==> src/rtl/pc_fetch_unit.sv <==
// pc_fetch_unit: program counter and fetch sequencer.
// Reset vector, delay-slot redirect, halt at address zero, fault.
module pc_fetch_unit #(
  parameter logic [31:0] RESET_VECTOR = 32'hBFC00000,
  parameter logic [31:0] HALT_ADDRESS = 32'h00000000
) (
  input  logic        clk,
  input  logic        reset,
  input  logic        clk_enable,
  input  logic        stall,
  input  logic        branch_req,
  input  logic [31:0] branch_target,
  output logic [31:0] instr_address,
  output logic [31:0] pc_plus8,
  output logic        in_delay_slot,
  output logic        active,
  output logic        fetch_fault,
  output logic [31:0] instr_count
);

  typedef enum logic [1:0] {
    ST_RUN    = 2'd0,
    ST_SLOT   = 2'd1,
    ST_HALTED = 2'd2,
    ST_FAULT  = 2'd3
  } state_t;

  state_t      state_q;
  state_t      state_d;
  logic [31:0] pc_q;
  logic [31:0] pc_d;
  logic [31:0] pend_q;
  logic [31:0] pend_d;
  logic [31:0] cnt_q;
  logic [31:0] cnt_d;

  logic        live;
  logic        advance;
  logic [31:0] seq_pc;
  logic        seq_halts;
  logic        pend_misaligned;
  logic        pend_halts;

  // Advance qualifier and redirect/halt predicates.
  always_comb begin
    live            = (state_q == ST_RUN) ||
                      (state_q == ST_SLOT);
    advance         = clk_enable & ~stall & live;
    seq_pc          = pc_q + 32'd4;
    seq_halts       = (seq_pc == HALT_ADDRESS);
    pend_misaligned = (pend_q[1:0] != 2'b00);
    pend_halts      = (pend_q == HALT_ADDRESS);
  end

  // State register.
  always_ff @(posedge clk or posedge reset) begin
    if (reset) begin
      state_q <= ST_RUN;
    end else begin
      state_q <= state_d;
    end
  end

  // Next-state: a branch opens one delay slot; halt and
  // fault are terminal until reset.
  always_comb begin
    state_d = state_q;
    if (advance) begin
      unique case (state_q)
        ST_RUN: begin
          if (branch_req) begin
            state_d = ST_SLOT;
          end else if (seq_halts) begin
            state_d = ST_HALTED;
          end
        end
        ST_SLOT: begin
          if (pend_misaligned) begin
            state_d = ST_FAULT;
          end else if (pend_halts) begin
            state_d = ST_HALTED;
          end else begin
            state_d = ST_RUN;
          end
        end
        default: begin
          state_d = state_q;
        end
      endcase
    end
  end

  // Datapath next values: PC, pending target, retire count.
  // A branch seen inside a slot is deliberately not captured.
  always_comb begin
    pc_d   = pc_q;
    pend_d = pend_q;
    cnt_d  = cnt_q;
    if (advance) begin
      cnt_d = cnt_q + 32'd1;
      if (state_q == ST_RUN) begin
        pc_d = seq_pc;
        if (branch_req) begin
          pend_d = branch_target;
        end
      end else if (!pend_misaligned) begin
        pc_d = pend_q;
      end
    end
  end

  // Datapath registers; reset drops any pending redirect.
  always_ff @(posedge clk or posedge reset) begin
    if (reset) begin
      pc_q   <= RESET_VECTOR;
      pend_q <= 32'd0;
      cnt_q  <= 32'd0;
    end else begin
      pc_q   <= pc_d;
      pend_q <= pend_d;
      cnt_q  <= cnt_d;
    end
  end

  // Outputs are taken from registers only.
  always_comb begin
    instr_address = pc_q;
    pc_plus8      = pc_q + 32'd8;
    in_delay_slot = (state_q == ST_SLOT);
    active        = live;
    fetch_fault   = (state_q == ST_FAULT);
    instr_count   = cnt_q;
  end

endmodule

==> config.mk <==
export PLATFORM = ihp-sg13g2
export DESIGN_NAME = pc_fetch_unit
export DESIGN_NICKNAME = d
export VERILOG_FILES = /design/src/rtl/pc_fetch_unit.sv
export SDC_FILE = /design/constraint.sdc
export NUM_CORES = 1
export LEC_CHECK = 0
export ABC_AREA = 1
export ABC_CLOCK_PERIOD_IN_PS = 4400
export BUFFER_PORTS_ARGS = -buffer_cell sg13g2_buf_2
export CAP_MARGIN = 10
export CORE_ASPECT_RATIO = 1.2
export CORE_MARGIN = 22
export CORE_UTILIZATION = 30
export CTS_CLUSTER_SIZE = 8
export DETAILED_ROUTE_END_ITERATION = 6
export PLACE_DENSITY = 0.59
export SLEW_MARGIN = 15
export SYNTH_ARGS = -nofsm -noshare
export SYNTH_HDL_FRONTEND = slang
export SYNTH_SLANG_ARGS = --single-unit
export TNS_END_PERCENT = 10
==> constraint.sdc <==
create_clock -name clk -period 4.4 [get_ports clk]
set_input_delay 0.88 -clock clk [delete_from_list [all_inputs] [get_ports clk]]
set_output_delay 0.88 -clock clk [all_outputs]
set_load 0.05 [all_outputs]
==> ihp-sg13g2_excerpts/config.mk <==
# Excerpt of ihp-sg13g2/config.mk
# A value set with ?= is a default, which the design's own settings replace.
export DONT_USE_CELLS += \
sg13g2_lgcp_1 \
sg13g2_sighold \
sg13g2_slgcp_1 \
sg13g2_dfrbp_2
export IO_PLACER_V ?= Metal2
export IO_PLACER_H ?= Metal3
export MIN_ROUTING_LAYER    ?= Metal2
export MAX_ROUTING_LAYER    ?= Metal5
==> ihp-sg13g2_excerpts/tech.lef <==
# Excerpt of ihp-sg13g2/lef/sg13g2_tech.lef
LAYER Metal2
  TYPE ROUTING ;
  DIRECTION VERTICAL ;
  PITCH 0.48 ;
  WIDTH 0.20 ;
END Metal2
LAYER Metal3
  TYPE ROUTING ;
  DIRECTION HORIZONTAL ;
  PITCH 0.42 ;
  WIDTH 0.20 ;
END Metal3
LAYER Metal4
  TYPE ROUTING ;
  DIRECTION VERTICAL ;
  PITCH 0.48 ;
  WIDTH 0.20 ;
END Metal4
LAYER Metal5
  TYPE ROUTING ;
  DIRECTION HORIZONTAL ;
  PITCH 0.42 ;
  WIDTH 0.20 ;
END Metal5
# Excerpt of ihp-sg13g2/lef/sg13g2_stdcell.lef
SITE CoreSite
  CLASS CORE ;
  SIZE 0.48 BY 3.78 ;
END CoreSite
==> ihp-sg13g2_excerpts/setRC.tcl <==
# Excerpt of ihp-sg13g2/setRC.tcl
# Resistance in kohm and capacitance in pF, per um of wire. Final timing uses extracted values instead.
set_layer_rc -layer Metal2 -resistance 2.53519E-03 -capacitance 1.69121E-04
set_layer_rc -layer Metal3 -resistance 1.54329E-03 -capacitance 1.82832E-04
set_layer_rc -layer Metal4 -resistance 6.31424E-04 -capacitance 1.66454E-04
set_layer_rc -layer Metal5 -resistance 6.84051E-04 -capacitance 8.57431E-05
set_wire_rc -signal -resistance 2.07259E-03 -capacitance 1.73072E-04
set_wire_rc -clock -resistance 2.48603E-03 -capacitance 1.44812E-04
==> ihp-sg13g2_excerpts/cells.lib <==
/* Excerpt of the cell library that the flow read, with its values unchanged. Cells: for some kinds
   of gate, the type with the most total area after synthesis of run 1. Some cells of the worst
   setup path after layout of run 1 are included. Delay tables are given for some arcs of that path,
   cut to the rows and columns near its slews and loads. Where several tables fit an arc's edges,
   the slowest sets its delay; tables that set no delay on this path are left out. Everything else
   is left out. */
/* ihp-sg13g2/lib/sg13g2_stdcell_typ_1p20V_25C.lib */
library (sg13g2_stdcell_typ_1p20V_25C) {
  delay_model : table_lookup;
  capacitive_load_unit (1,pf);
  leakage_power_unit : "1pW";
  time_unit : "1ns";
  voltage_unit : "1V";
  nom_temperature : 25;
  nom_voltage : 1.2;
  operating_conditions (sg13g2_stdcell_typ_1p20V_25C) {
    process : 1;
    temperature : 25;
    voltage : 1.2;
  }
  lu_table_template (TIMING_DELAY_7x7ds1) {
    variable_1 : input_net_transition;
    variable_2 : total_output_net_capacitance;
  }
  cell (sg13g2_buf_2) {
    area : 9.072;
    pin (X) {
      direction : "output";
      function : "A";
      timing () {
        related_pin : "A";
        timing_sense : positive_unate;
        timing_type : combinational;
        cell_fall (TIMING_DELAY_7x7ds1) {
          index_1 ("0.0186, 0.0966");
          index_2 ("0.001, 0.0468, 0.078, 0.1296");
          values ( \
            "0.0610477, 0.122568, 0.157706, 0.215185", \
            "0.0973287, 0.160149, 0.195372, 0.252816" \
          );
        }
      }
    }
    pin (A) {
      direction : "input";
      capacitance : 0.00261926;
    }
  }
  cell (sg13g2_dfrbpq_1) {
    area : 48.9888;
    cell_leakage_power : 510.516;
    pin (Q) {
      direction : "output";
      function : "IQ";
      timing () {
        related_pin : "CLK";
        timing_sense : non_unate;
        timing_type : rising_edge;
        cell_rise (TIMING_DELAY_7x7ds1) {
          index_1 ("0.0186, 0.0966");
          index_2 ("0.0234, 0.039");
          values ( \
            "0.221556, 0.264872", \
            "0.259702, 0.303134" \
          );
        }
      }
    }
    pin (CLK) {
      direction : "input";
      capacitance : 0.00276968;
    }
    pin (D) {
      direction : "input";
      capacitance : 0.00141962;
    }
    pin (RESET_B) {
      direction : "input";
      capacitance : 0.00508666;
    }
    ff (IQ,IQN) {
      clear : "RESET_B'";
      clocked_on : "CLK";
      next_state : "D";
    }
  }
  cell (sg13g2_mux2_1) {
    area : 18.144;
    cell_leakage_power : 246.339;
    pin (X) {
      direction : "output";
      function : "(!S*A0)+(S*A1)";
    }
    pin (A0) {
      direction : "input";
      capacitance : 0.00278055;
    }
    pin (A1) {
      direction : "input";
      capacitance : 0.00288461;
    }
    pin (S) {
      direction : "input";
      capacitance : 0.00505031;
    }
  }
  cell (sg13g2_nand2_1) {
    area : 7.2576;
    cell_leakage_power : 81.2456;
    pin (Y) {
      direction : "output";
      function : "!(A*B)";
    }
    pin (A) {
      direction : "input";
      capacitance : 0.00288593;
    }
    pin (B) {
      direction : "input";
      capacitance : 0.00297812;
    }
  }
  cell (sg13g2_nand3_1) {
    area : 9.072;
    pin (Y) {
      direction : "output";
      function : "!(A*B*C)";
      timing () {
        related_pin : "A";
        timing_sense : negative_unate;
        timing_type : combinational;
        cell_fall (TIMING_DELAY_7x7ds1) {
          index_1 ("0.0966, 0.174, 0.3294");
          index_2 ("0.001, 0.0234");
          values ( \
            "0.0694206, 0.217081", \
            "0.0856332, 0.252329", \
            "0.108146, 0.311207" \
          );
        }
      }
    }
    pin (A) {
      direction : "input";
      capacitance : 0.00287977;
    }
    pin (B) {
      direction : "input";
      capacitance : 0.00300949;
    }
    pin (C) {
      direction : "input";
      capacitance : 0.00297917;
    }
  }
  cell (sg13g2_nor3_2) {
    area : 16.3296;
    pin (Y) {
      direction : "output";
      function : "!(A+B+C)";
      timing () {
        related_pin : "C";
        timing_sense : negative_unate;
        timing_type : combinational;
        cell_rise (TIMING_DELAY_7x7ds1) {
          index_1 ("0.0966, 0.174");
          index_2 ("0.001, 0.0468");
          values ( \
            "0.0695274, 0.282839", \
            "0.0837911, 0.313448" \
          );
        }
      }
    }
    pin (A) {
      direction : "input";
      capacitance : 0.00575969;
    }
    pin (B) {
      direction : "input";
      capacitance : 0.0057518;
    }
    pin (C) {
      direction : "input";
      capacitance : 0.00557185;
    }
  }
  cell (sg13g2_xnor2_1) {
    area : 14.5152;
    cell_leakage_power : 194.767;
    pin (Y) {
      direction : "output";
      function : "!(A^B)";
      timing () {
        related_pin : "B";
        timing_sense : positive_unate;
        timing_type : combinational;
        when : "A";
        cell_fall (TIMING_DELAY_7x7ds1) {
          index_1 ("0.0186, 0.0966");
          index_2 ("0.001, 0.0234");
          values ( \
            "0.0719399, 0.16319", \
            "0.103958, 0.197621" \
          );
        }
      }
    }
    pin (A) {
      direction : "input";
      capacitance : 0.00562179;
    }
    pin (B) {
      direction : "input";
      capacitance : 0.00508831;
    }
  }
}
### Word-level counts from Yosys, hierarchy flattened

Index checks and enable logic that the tools add are counted.

| word-level totals | value |
|---|---|
| register bits after elaboration | 98 |
| word-level logic and storage cells | 30 |

| cells by class | value |
|---|---|
| add/sub/neg operators | 3 |
| equality and inequality tests | 4 |
| multiplexer cells | 7 |
| bitwise logic cells | 3 |
| reduce and logical (&&, ||, !) cells | 9 |

Operator list:

| kind | number |
|---|---|
| $logic_not A32 Y1 | 2 |
| $mux W32 | 2 |
| $add A32 B1 Y32 const B | 1 |
| $add A32 B3 Y32 const B | 1 |
| $add A32 B4 Y32 const B | 1 |
| $mux W2 | 4 |
| $reduce_and A3 Y1 | 2 |
| $pmux W2 S2 | 1 |
| $reduce_bool A2 Y1 | 2 |
| $ne A3 B3 Y1 const B | 1 |
| $and A1 B1 Y1 | 2 |
| $eq A2 B1 Y1 const B | 1 |
| $eq A2 B2 Y1 const B | 1 |
| $logic_not A2 Y1 | 1 |
| $ne A2 B1 Y1 const B | 1 |
| $reduce_and A2 Y1 | 1 |
| $logic_or A1 B1 Y1 | 1 |
| $not A1 Y1 | 1 |

### Longest topological paths before layout

Gate-level depths: netlist of run 1.

| logic depth | value |
|---|---|
| depth after elaboration | 5 |
| depth in mapped cells | 19 |

### Least setup slack after synthesis of run 1

No wires, ideal clock.

| timing path | value |
|---|---|
| kind | flip-flop to output port |
| from | register pc_q[3], in the netlist instr_address[3] |
| to | output port pc_plus8[31] |
| arrival time | 1.565 ns |
| required time | 3.520 ns |
| setup slack | 1.955 ns |
| stages on the path, launching flop included | 9 |
| buffers on the path | 0 |
| cells stage by stage | dfrbpq_1 nand3_1 nor3_2 nand3_1 nor2b_1 nand2_1 nor2_1 nand2_1 xnor2_1 |

| on the way | value |
|---|---|
| word-level cells in the longest chain between the ends | 1 |

RTL lines:

| element | RTL line | text |
|---|---|---|
| start: declaration | 30 | `logic [31:0] pc_q;` |
| start signal: assignment | 119 | `pc_q <= pc_d;` |
| $add A32 B4 Y32 | 128 | `pc_plus8 = pc_q + 32'd8;` |
| end: declaration | 14 | `output logic [31:0] pc_plus8,` |

Every way passes these cells.

### Final worst setup path of run 1

Ends and elaborated chain as after synthesis.

### Use of the excerpt's cells after synthesis of run 1

Cells by type:

| library cell | number | total area (µm²) |
|---|---|---|
| dfrbpq_1 | 98 | 4800.9 |
| nand2_1 | 102 | 740.3 |
| xnor2_1 | 41 | 595.1 |
| nand3_1 | 48 | 435.5 |
| mux2_1 | 23 | 417.3 |
| nor3_2 | 6 | 98.0 |
| buf_2 | 2 | 18.1 |
| types not in the excerpt (18) | 328 | 2724.9 |
| total | 648 | 9830.1 |

### Worst setup path after layout of run 1, arc by arc

Loads are pin plus wire capacitance. Wire resistance can move a delay away from a plain table lookup.

| launch | value |
|---|---|
| kind | flip-flop to output port |
| launch clock arrival | 0.3003 ns |

Arc by arc:

| library cell | pins | edge in and out | input wire delay (ns) | input slew (ns) | output load (pF) | arc delay (ns) | arrival at the output (ns) |
|---|---|---|---|---|---|---|---|
| dfrbpq_1 | CLK to Q | rise to rise | 0.0000 | 0.0298 | 0.0332 | 0.2540 | 0.5544 |
| nand3_1 | A to Y | rise to fall | 0.0004 | 0.1400 | 0.0121 | 0.1572 | 0.7120 |
| nor3_2 | C to Y | fall to rise | 0.0002 | 0.1346 | 0.0372 | 0.2508 | 0.9630 |
| nand3_1 | A to Y | rise to fall | 0.0010 | 0.2666 | 0.0189 | 0.2494 | 1.2134 |
| nor2b_1 | A to Y | fall to rise | 0.0002 | 0.2144 | 0.0148 | 0.1839 | 1.3975 |
| nand2_1 | A to Y | rise to fall | 0.0002 | 0.1654 | 0.0068 | 0.0988 | 1.4964 |
| nor2_1 | B to Y | fall to rise | 0.0000 | 0.0728 | 0.0106 | 0.1118 | 1.6082 |
| nand2_1 | A to Y | rise to fall | 0.0001 | 0.1087 | 0.0057 | 0.0794 | 1.6877 |
| xnor2_1 | B to Y | fall to fall | 0.0000 | 0.0579 | 0.0036 | 0.0988 | 1.7865 |
| buf_2 | A to X | fall to fall | 0.0000 | 0.0496 | 0.0531 | 0.1441 | 1.9306 |

| end of the path | value |
|---|---|
| arrival time | 1.9314 ns |
| required time | 3.5200 ns |
| setup slack | 1.5886 ns |

==> results of run 1 <==
-- kinds of logic after synthesis --
family,synth area share
AOI/OAI and AO/OA,0.101
and+or+nand+nor,0.238
DFF,0.488
xor gates and xnor gates,0.0679
buffers and inverters,0.0622
muxes,0.0425
-- power by group through the flow --
stage | sequential (mW) | combinational, mW | clock (mW)
2_1_floorplan | 1.16 | 0.00932 | 0
3_3_place_gp | 1.16 | 0.0278 | 0
3_5_place_dp | 1.16 | 0.0278 | 0
4_1_cts | 1.15 | 0.0280 | 0.853
5_1_grt | 1.15 | 0.0303 | 0.886
6_report | 1.15 | 0.0274 | 0.842
-- layout make-up --
cell class                 instances  area, um2  share of cell area
clock inverter                    14       76.2             0.00637
inverter                          70        381              0.0319
clock buffer                      17        749              0.0627
sequential                        98       4800               0.402
multi-input combinational        451       4420               0.370
timing repair buffer             177       1530               0.128
-- worst max-delay path: stages, from the launching register on --
cell             delay [ps]
sg13g2_dfrbpq_1         250
sg13g2_nand3_1          160
sg13g2_nor3_2           250
sg13g2_nand3_1          250
sg13g2_nor2b_1          180
sg13g2_nand2_1          100
sg13g2_nor2_1           110
sg13g2_nand2_1           80
sg13g2_xnor2_1          100
sg13g2_buf_2            140
-- cell usage after synthesis --
master | count | area, um2
sg13g2_a21oi_1 | 45 | 408
sg13g2_buf_8 | 1 | 23.6
sg13g2_nor2b_1 | 17 | 154
sg13g2_nor4_1 | 7 | 76.2
sg13g2_mux2_1 | 23 | 417
sg13g2_nor2_2 | 6 | 65.3
sg13g2_dfrbpq_1 | 98 | 4800
sg13g2_nor3_2 | 6 | 98.0
sg13g2_buf_2 | 2 | 18.1
sg13g2_nor2_1 | 56 | 406
sg13g2_a21o_1 | 10 | 127
sg13g2_nand2_1 | 102 | 740
sg13g2_xnor2_1 | 41 | 595
sg13g2_and4_1 | 1 | 14.5
sg13g2_nor3_1 | 15 | 136
sg13g2_nand3_1 | 48 | 435
sg13g2_buf_1 | 26 | 189
sg13g2_a22oi_1 | 9 | 97.6
sg13g2_o21ai_1 | 40 | 363
sg13g2_nand4_1 | 10 | 109
sg13g2_inv_1 | 70 | 381
sg13g2_xor2_1 | 5 | 72.6
sg13g2_and2_1 | 5 | 45.4
sg13g2_nand3b_1 | 1 | 12.7
sg13g2_nand2_2 | 4 | 43.5
-- layout by cell type (no fill, tap or decap) --
cell / instances
sg13g2_nand4_1: 10
sg13g2_nand2_2: 4
sg13g2_mux2_1: 23
sg13g2_nor2_2: 6
sg13g2_buf_8: 1
sg13g2_nand2_1: 102
sg13g2_a21o_1: 10
sg13g2_buf_1: 42
sg13g2_nor4_1: 7
sg13g2_a21oi_1: 45
sg13g2_buf_16: 16
sg13g2_inv_1: 84
sg13g2_and4_1: 1
sg13g2_nand3b_1: 1
sg13g2_xnor2_1: 41
sg13g2_nor3_2: 6
sg13g2_nor2b_1: 17
sg13g2_and2_1: 5
sg13g2_o21ai_1: 40
sg13g2_nand3_1: 48
sg13g2_dfrbpq_1: 98
sg13g2_nor3_1: 15
sg13g2_nor2_1: 56
sg13g2_xor2_1: 5
sg13g2_a22oi_1: 9
sg13g2_buf_2: 135
-- path summary, 6_finish.rpt --
| kind | from | endpoint | slack [ps] | depth (start not counted) |
|---|---|---|---|---|
| max in group asynchronous | reset | instr_address[24]$_DFFE_PP1P_ | 2510 | 6 |
| hold / removal | instr_count[31]$_DFFE_PP0P_ | instr_count[31]$_DFFE_PP0P_ | 280 | 1 |
| hold reg to reg | instr_count[31]$_DFFE_PP0P_ | instr_count[31]$_DFFE_PP0P_ | 280 | 1 |
| setup reg to reg | instr_address[3]$_DFFE_PP0P_ | state_q[0]$_DFFE_PP0P_ | 2220 | 14 |
| setup / recovery | instr_address[3]$_DFFE_PP0P_ | pc_plus8[31] | 1590 | 9 |
| min in group asynchronous | reset | instr_address[2]$_DFFE_PP0P_ | 920 | 2 |
-- state kept, by name, indices dropped and copies added, names as in the netlist --
| register | cells |
|---|---|
| pend_q | 32 |
| state_q | 2 |
| instr_address | 32 |
| instr_count | 32 |
-- routing by layer --
layer | GRT usage | share of wire | vias to the layer above | wire [um]
Metal1 | - | - | 2555 | -
Metal2 | 0.155 | 0.50 | 2191 | 12100
Metal3 | 0.106 | 0.47 | 86 | 11300
Metal4 | 0.000888 | 0.036 | 0 | 884
Metal5 | 0 | 0 | - | 0
-- metrics by stage --
stage | instance area, um2 | instances
after floorplan | 9830 | 648
after global placement | 11100 | 796
after CTS | 12000 | 827
after global routing | 12000 | 827
after detailed placement | 11100 | 796
final | 12000 | 827
==> flow_summary_export.csv, run 1 <==
group,metric,value,unit
clocking,clock-sinks,98,
power_and_ir_drop,power.density_cell_area,169,nW/um2
cells_and_area,share_of_final_layout_standard_cells_stronger_than_drive_strength_1,0.203,
floorplanning,rows,52,
flow_run,maxCapViolations,0,
placed_design,placed_wire_length_estimate_after_detailed_placement,20200,um
clocking,worst_setup_hold_path_clk_slew,30,ps
setup_path,critPathArrivalTime,1930,ps
power_and_ir_drop,clockPowerShare,0.418,
synth,yosysWarnings,1,
clocking,cts_hold_repair.buffers,0,
floorplanning,initial_utilization,0.303,
global_route,grt_pass1_wl,35600,um
power_and_ir_drop,share_comb_of_total_power,0.014,
clocking,gates_resized_cts_repair,0,
global_route,first_global_vias,5024,
synth,mappedNetlistArea,9830,um2
cells_and_area,finish.net_count,852,
placed_design,io_buffers,135,
timing,fanout_violations,1,
global_route,grt_antenna_before_repair,0,
detailed_routing,detail_route.first_pass.iterations,4,
global_route,grtUsageTotal,0.0642,
power_and_ir_drop,p_leak,1330,nW
clocking,cts_root_buf,"sg13g2_buf_8",
synth,post_synth_num_cell_types,25,
floorplanning,core_area,32500,um2
timing,final_number_of_max_transition_violations,0,
power_and_ir_drop,power_switching,0.304,mW
detailed_routing,totalWireLength,24300,um
placed_design,pre_cts_slack,1910,ps
timing,clock_skew,4.92,ps
placed_design,routabilityCongestion,0.557,
floorplanning,io-pin-count,136,
clocking,clkLatencyLatePin,300,ps
worst_hold_path,timing.hold.worst.class,"reg2reg",
synth,part_of_the_yosys_area_used_for_sequential_elements,0.488,
setup_path,critical_path_required,3520,ps
power_and_ir_drop,ir_worst_vdd,4.80,mV
timing,max_clock_freq,0.356,GHz
detailed_routing,remaining_drc_errors,0,
cells_and_area,area_delta_synth_final,21.6,%
cells_and_area,final_core_utilization,0.368,
timing,fin_crit,2810,ps
setup_path,setup.worst_path.end_class,"primary output",
status,violations,"fanout limit",
detailed_routing,via_per_inst,5.84,
detailed_routing,detailroute.via_count,4832,
timing,smallest_hold_slack,277,ps
global_route,grt_start_max_net_pins,17,
timing,unrepaired_setup_endpoints_after_global_routing,"no",
floorplanning,fp.dieArea,50700,um2
setup_path,crit_type,"reg2out",
synth,post_synthesis_cells,648,
floorplanning,die_h,242,um
power_and_ir_drop,power_switching_share,0.151,
timing,tightestPinTransition,379,ps
synth,ffs_latches_synth,98,
setup_path,timing.critical_path.fanout_max,6,
timing,setup_viol,0,
setup_path,startpoint_type,"flop",
detailed_routing,drt_iter0_markers,244,
power_and_ir_drop,power_report.internal_total,1.71,mW
synth,mappedNetlistNets,685,
clocking,cts_buffer_depth,2,
detailed_routing,drt.antenna.violating_nets,0,
timing,timing.slew.headroom,0.849,
cells_and_area,filler_cell_count,2133,
clocking,cts_setup_buffers,0,
clocking,inserted_clock_buffers,17,
timing,finalHoldViolCount,0,
power_and_ir_drop,report.power.total,2.02,mW
status,status,"complete, but fails checks",
synth,post_synth.cell_area_avg,15.2,um2
clocking,cts_tree,"built",
clocking,cts-htree-levels,4,
detailed_routing,routedWlPerCell,29.4,um
timing,post_route_setup_tns,0,ps
power_and_ir_drop,sequentialPowerShare,0.569,
timing,final_min_period_over_clock_period,0.639,
cells_and_area,antenna-diode-count,0,
global_route,grt.overflow.total,0,
floorplanning,die_width,209,um
timing,setup_slack,1590,ps
floorplanning,tap-cell-count,0,
Power figures use the tool's default switching activity.
==> inputs of run 2 (changes only) <==
ABC_CLOCK_PERIOD_IN_PS = 2350   (was 4400)
PLACE_DENSITY = 0.61   (was 0.59)
clock period = 2.35 ns   (was 4.4 ns; I/O delays follow)
==> run 2 against run 1 <==
Compared with the run above:
- the flow still finishes with violations (fanout limit)
- sequential power up 87%
- sequential share of layout area down 0.47 points
- global-route usage grew 0.20 points
- worst setup slack got worse by 1400 ps
- clock-buffer cell count did not move
- power grew 87%
- die area did not move
- critical endpoint unchanged
- combinational power increased by 85%
- clock power increased by 86%
- clock skew is 1.4 ps lower
- hold slack gained 7.4 ps
- final cell count grew 2.1%
==> flow_summary_export.csv, run 2 (synthesized netlist as in run 1, its figures left out) <==
group,metric,value,unit
placed_design,io_buffers,135,
status,status,"complete, but fails checks",
detailed_routing,drt_iter0_markers,260,
floorplanning,io-pin-count,136,
cells_and_area,share_of_final_layout_standard_cells_stronger_than_drive_strength_1,0.209,
timing,post_route_setup_tns,0,ps
global_route,grt_antenna_before_repair,0,
power_and_ir_drop,report.power.total,3.77,mW
detailed_routing,totalWireLength,24700,um
clocking,cts_root_buf,"sg13g2_buf_8",
timing,smallest_hold_slack,284,ps
clocking,clkLatencyLatePin,300,ps
setup_path,critPathArrivalTime,1720,ps
timing,finalHoldViolCount,0,
cells_and_area,final-instance-count-excl-fill,844,
flow_run,maxCapViolations,0,
timing,final_number_of_max_transition_violations,0,
setup_path,critical_path_required,1880,ps
cells_and_area,final_area,12100,um2
setup_path,worstPathCellList,"nand2_1 -> nor2_1 -> nand2_1 -> nor2_1 -> nor2b_2 -> nand2_1 -> nor2_1 -> nand2_1 -> xnor2_1 -> buf_2",
floorplanning,die_width,209,um
timing,setup_slack,164,ps
floorplanning,initial_utilization,0.303,
cells_and_area,commonest_cells_after_routing_fill_and_taps_aside,"137 x sg13g2_buf_2, 102 x sg13g2_nand2_1, 96 x sg13g2_dfrbpq_1, 83 x sg13g2_inv_1",
power_and_ir_drop,ir_worst_vdd,10.5,mV
cells_and_area,commonest_non_fill_non_tap_cell_in_the_layout,"sg13g2_buf_2",
setup_path,cp_num_buf_inv,1,
setup_path,startpoint_type,"flop",
timing,setup_viol,0,
worst_hold_path,timing.hold.worst.class,"reg2reg",
timing,fin_crit,2190,ps
floorplanning,rows,52,
placed_design,routabilityCongestion,0.556,
floorplanning,die_h,242,um
detailed_routing,remaining_drc_errors,0,
detailed_routing,routedWlPerCell,29.3,um
global_route,first_global_vias,5166,
clocking,clock-sinks,98,
clocking,cts_buffer_depth,2,
cells_and_area,area_delta_synth_final,23.1,%
timing,fanout_violations,1,
detailed_routing,detailroute.via_count,4951,
power_and_ir_drop,p_leak,1330,nW
floorplanning,core_area,32500,um2
cells_and_area,finish.net_count,869,
global_route,grt.overflow.total,0,
floorplanning,tap-cell-count,0,
placed_design,detailed_place.area,11200,um2
status,violations,"fanout limit",
cells_and_area,antenna-diode-count,0,
clocking,inserted_clock_buffers,17,
placed_design,placed_cells_incl_taps,805,
clocking,worst_setup_hold_path_clk_slew,30,ps
clocking,cts_tree,"built",
setup_path,critical-path-top-delay-family,"simple AND/OR/NAND/NOR gates",
floorplanning,fp.dieArea,50700,um2
setup_path,critPathSlowestCell,"sg13g2_dfrbpq_1",
detailed_routing,via_per_inst,5.87,
timing,timing.slew.headroom,0.875,
setup_path,crit_type,"reg2out",
global_route,grt_start_max_net_pins,17,
timing,unrepaired_setup_endpoints_after_global_routing,"yes",
clocking,cts-htree-levels,4,
global_route,grtUsageTotal,0.0661,
placed_design,pre_cts_slack,195,ps
timing,max_clock_freq,0.457,GHz
timing,clock_skew,3.49,ps
detailed_routing,detail_route.first_pass.iterations,4,
placed_design,placed_wire_length_estimate_after_detailed_placement,20600,um
detailed_routing,drt.antenna.violating_nets,0,
setup_path,crit_path_max_incr_delay,230,ps
setup_path,critical_path.most_common_cell,"sg13g2_nand2_1",
timing,final_min_period_over_clock_period,0.930,
setup_path,setup.worst_path.end_class,"primary output",
setup_path,timing.critical_path.fanout_max,5,
global_route,grt_pass1_wl,36800,um
cells_and_area,final_core_utilization,0.373,
power_and_ir_drop,power.density_cell_area,311,nW/um2
timing,tightestPinTransition,312,ps
## run 2: changes by cell type in the layout (fill, tap and decap cells not counted), sizes merged
cell	change
buf	+17
## run 2: path summary, 6_finish.rpt
path	from	endpoint	slack, ps	cells after the start
worst max-delay path	instr_address[14]$_DFFE_PP0P_	pc_plus8[31]	160	10
worst min-delay path	instr_count[31]$_DFFE_PP0P_	instr_count[31]$_DFFE_PP0P_	280	1
worst max register to register	instr_address[5]$_DFFE_PP0P_	state_q[0]$_DFFE_PP0P_	390	17
worst min register to register	instr_count[31]$_DFFE_PP0P_	instr_count[31]$_DFFE_PP0P_	280	1
max in group asynchronous	reset	instr_count[4]$_DFFE_PP0P_	1290	5
min in group asynchronous	reset	instr_count[17]$_DFFE_PP0P_	570	3
## run 2: where the power goes
group	switching [mW]	internal [mW]
Clock	0.527	1.04
Sequential	0	2.15
Combinational	0.0302	0.0203
## run 2: layout make-up
type	count	area, um2
Inverter	70	383
Clock buffer	17	749
Sequential cell	98	4800
Clock inverter	14	76.2
Fill cell	2127	20400
Multi-Input combinational cell	451	4430
Timing Repair Buffer	194	1660
## run 2: layer usage
metal	vias to the layer above	wire, um	track usage
Metal1	2599	-	-
Metal2	2224	12100	0.162
Metal3	128	11500	0.108
Metal4	0	1130	0.00133
Metal5	-	0	0
## run 2: timing repair
| item | in CTS | in global routing |
|---|---|---|
| setup endpoints to repair | 5 | 11 |
| pin swaps | 3 | 2 |
| setup buffers | 5 | 3 |
| resized for setup | 0 | 6 |
| hold buffers | 0 | 0 |
==> inputs of run 3 (changes only) <==
RECOVER_POWER = 25   (was not set)
==> run 3 against run 2 <==
Compared with the run above:
- the run still ends with fanout limit unresolved
- clock-buffer cell count is the same
- worst setup slack is essentially flat
- global-route usage did not move
- critical endpoint unchanged
==> flow_summary_export.csv, run 3 (synthesized netlist as in run 1, its figures left out) <==
group,metric,value,unit
setup_path,critical-path-top-delay-family,"simple AND/OR/NAND/NOR gates",
cells_and_area,share_of_final_layout_standard_cells_stronger_than_drive_strength_1,0.207,
detailed_routing,detail_route.first_pass.iterations,4,
clocking,cts_root_buf,"sg13g2_buf_8",
setup_path,timing.critical_path.fanout_max,5,
timing,finalHoldViolCount,0,
setup_path,critPathArrivalTime,1720,ps
placed_design,placed_cells_incl_taps,805,
timing,fanout_violations,1,
clocking,clkLatencyLatePin,300,ps
floorplanning,core_area,32500,um2
detailed_routing,remaining_drc_errors,0,
placed_design,detailed_place.area,11200,um2
floorplanning,die_width,209,um
clocking,cts-htree-levels,4,
floorplanning,tap-cell-count,0,
cells_and_area,antenna-diode-count,0,
global_route,grt_pass1_wl,36800,um
setup_path,reg2reg_depth,17,
floorplanning,rows,52,
power_and_ir_drop,sequentialPowerShare,0.571,
power_and_ir_drop,report.power.total,3.76,mW
detailed_routing,routedWlPerCell,29.3,um
setup_path,critical_path_required,1880,ps
clocking,cts_buffer_depth,2,
placed_design,io_buffers,135,
status,violations,"fanout limit",
global_route,grtUsageTotal,0.0661,
worst_hold_path,timing.hold.worst_path_depth,1,
cells_and_area,finish.net_count,869,
power_and_ir_drop,power_report.internal_total,3.21,mW
setup_path,cp_num_buf_inv,1,
detailed_routing,detailroute.via_count,4947,
timing,final_number_of_max_transition_violations,0,
clocking,cts_tree,"built",
timing,tightestPinTransition,312,ps
timing,clock_skew,3.49,ps
placed_design,routabilityCongestion,0.556,
timing,smallest_hold_slack,284,ps
global_route,grt_antenna_before_repair,0,
detailed_routing,via_per_inst,5.86,
timing,unrepaired_setup_endpoints_after_global_routing,"yes",
setup_path,crit_type,"reg2out",
clocking,worst_setup_hold_path_clk_slew,30,ps
floorplanning,initial_utilization,0.303,
power_and_ir_drop,ir_worst_vdd,10.5,mV
timing,fin_crit,2190,ps
setup_path,crit_path_max_incr_delay,230,ps
clocking,inserted_clock_buffers,17,
cells_and_area,area_delta_synth_final,23.1,%
floorplanning,fp.dieArea,50700,um2
detailed_routing,drt_iter0_markers,260,
setup_path,startpoint_type,"flop",
status,status,"complete, but fails checks",
power_and_ir_drop,clockPowerShare,0.416,
global_route,grt_start_max_net_pins,17,
global_route,first_global_vias,5166,
setup_path,critical_path.most_common_cell,"sg13g2_nand2_1",
clocking,clock-sinks,98,
flow_run,maxCapViolations,0,
detailed_routing,drt.antenna.violating_nets,0,
power_and_ir_drop,share_comb_of_total_power,0.013,
setup_path,setup.worst_path.end_class,"primary output",
timing,final_min_period_over_clock_period,0.930,
power_and_ir_drop,power_switching_share,0.148,
timing,timing.slew.headroom,0.875,
placed_design,placed_wire_length_estimate_after_detailed_placement,20600,um
floorplanning,io-pin-count,136,
power_and_ir_drop,p_leak,1330,nW
worst_hold_path,timing.hold.worst.class,"reg2reg",
cells_and_area,commonest_non_fill_non_tap_cell_in_the_layout,"sg13g2_buf_2",
floorplanning,die_h,242,um
global_route,grt.overflow.total,0,
cells_and_area,final-instance-count-excl-fill,844,
power_and_ir_drop,power_switching,0.557,mW
cells_and_area,final_area,12100,um2
timing,setup_viol,0,
timing,max_clock_freq,0.457,GHz
cells_and_area,final_core_utilization,0.373,
setup_path,worstSetupPathDepth,10,
clocking,cts_hold_repair.buffers,0,
setup_path,critPathSlowestCell,"sg13g2_dfrbpq_1",
setup_path,worstPathCellList,"nand2_1 -> nor2_1 -> nand2_1 -> nor2_1 -> nor2b_2 -> nand2_1 -> nor2_1 -> nand2_1 -> xnor2_1 -> buf_2",
cells_and_area,commonest_cells_after_routing_fill_and_taps_aside,"137 x sg13g2_buf_2, 102 x sg13g2_nand2_1, 96 x sg13g2_dfrbpq_1, 84 x sg13g2_inv_1",
power_and_ir_drop,power.density_cell_area,311,nW/um2
detailed_routing,totalWireLength,24700,um
[run 3: changes by cell type in the layout (fill, tap and decap cells not counted)]
| cell | delta |
|---|---|
| sg13g2_inv_1 | +1 |
| sg13g2_inv_2 | -1 |
[run 3: power by group through the flow]
stage,registers [mW],clock network (mW),logic (mW)
2_1_floorplan,2.17,0,0.0175
3_3_place_gp,2.17,0,0.0509
3_5_place_dp,2.17,0,0.0513
4_1_cts,2.15,1.60,0.0515
5_1_grt,2.15,1.66,0.0556
6_report,2.15,1.57,0.0505
[run 3: cell type report]
| type | count | area [um2] |
|---|---|---|
| clock buffer | 17 | 749 |
| clock inverter | 14 | 76.2 |
| fill | 2128 | 20400 |
| inverter | 70 | 381 |
| multi-input combinational | 451 | 4430 |
| sequential | 98 | 4800 |
| timing repair buffer | 194 | 1660 |
[run 3: what timing repair did]
item / 4_1_cts / 5_1_grt
setup endpoints to repair: 5 / 11
pin swaps: 3 / 2
gates resized for setup: 0 / 6
setup buffers: 5 / 3
hold endpoints to repair: 0 / 0
[run 3: path summary, 6_finish.rpt]
check / from / to / slack, ps
max: instr_address[14]$_DFFE_PP0P_ / pc_plus8[31] / 160
min: instr_count[31]$_DFFE_PP0P_ / instr_count[31]$_DFFE_PP0P_ / 280
max reg2reg: instr_address[5]$_DFFE_PP0P_ / state_q[0]$_DFFE_PP0P_ / 390
min reg2reg: instr_count[31]$_DFFE_PP0P_ / instr_count[31]$_DFFE_PP0P_ / 280
max in group asynchronous: reset / instr_count[4]$_DFFE_PP0P_ / 1230
min in group asynchronous: reset / instr_count[17]$_DFFE_PP0P_ / 630
[run 3: routing by layer]
metal | wire length [um] | vias up | track usage
Metal1 | - | 2600 | -
Metal3 | 11500 | 133 | 0.108
Metal4 | 1180 | 0 | 0.00133
Metal2 | 12100 | 2214 | 0.162
Metal5 | 0 | - | 0
[run 3: worst reg2reg max path, stage by stage (launching register included)]
cell and delay, ps:
sg13g2_dfrbpq_1 220, sg13g2_inv_1 80, sg13g2_nor3_2 210, sg13g2_nand3_1 200
sg13g2_buf_1 130, sg13g2_nor2_2 110, sg13g2_xnor2_1 140, sg13g2_nand2_1 70
sg13g2_nand2_1 50, sg13g2_inv_1 40, sg13g2_nor2_1 70, sg13g2_nand2_1 60
sg13g2_nor3_1 100, sg13g2_nand3_1 130, sg13g2_nand2_1 90, sg13g2_nand2_1 60
sg13g2_nand2_1 40, sg13g2_nand2_1 40
[run 3: per-stage QoR]
step	setup WS, ps	setup TNS, ps
6_report	164	0
5_1_grt	-16.3	-16.3
4_1_cts	1.23	0
3_5_place_dp	195	0
3_3_place_gp	222	0
2_1_floorplan	315	0
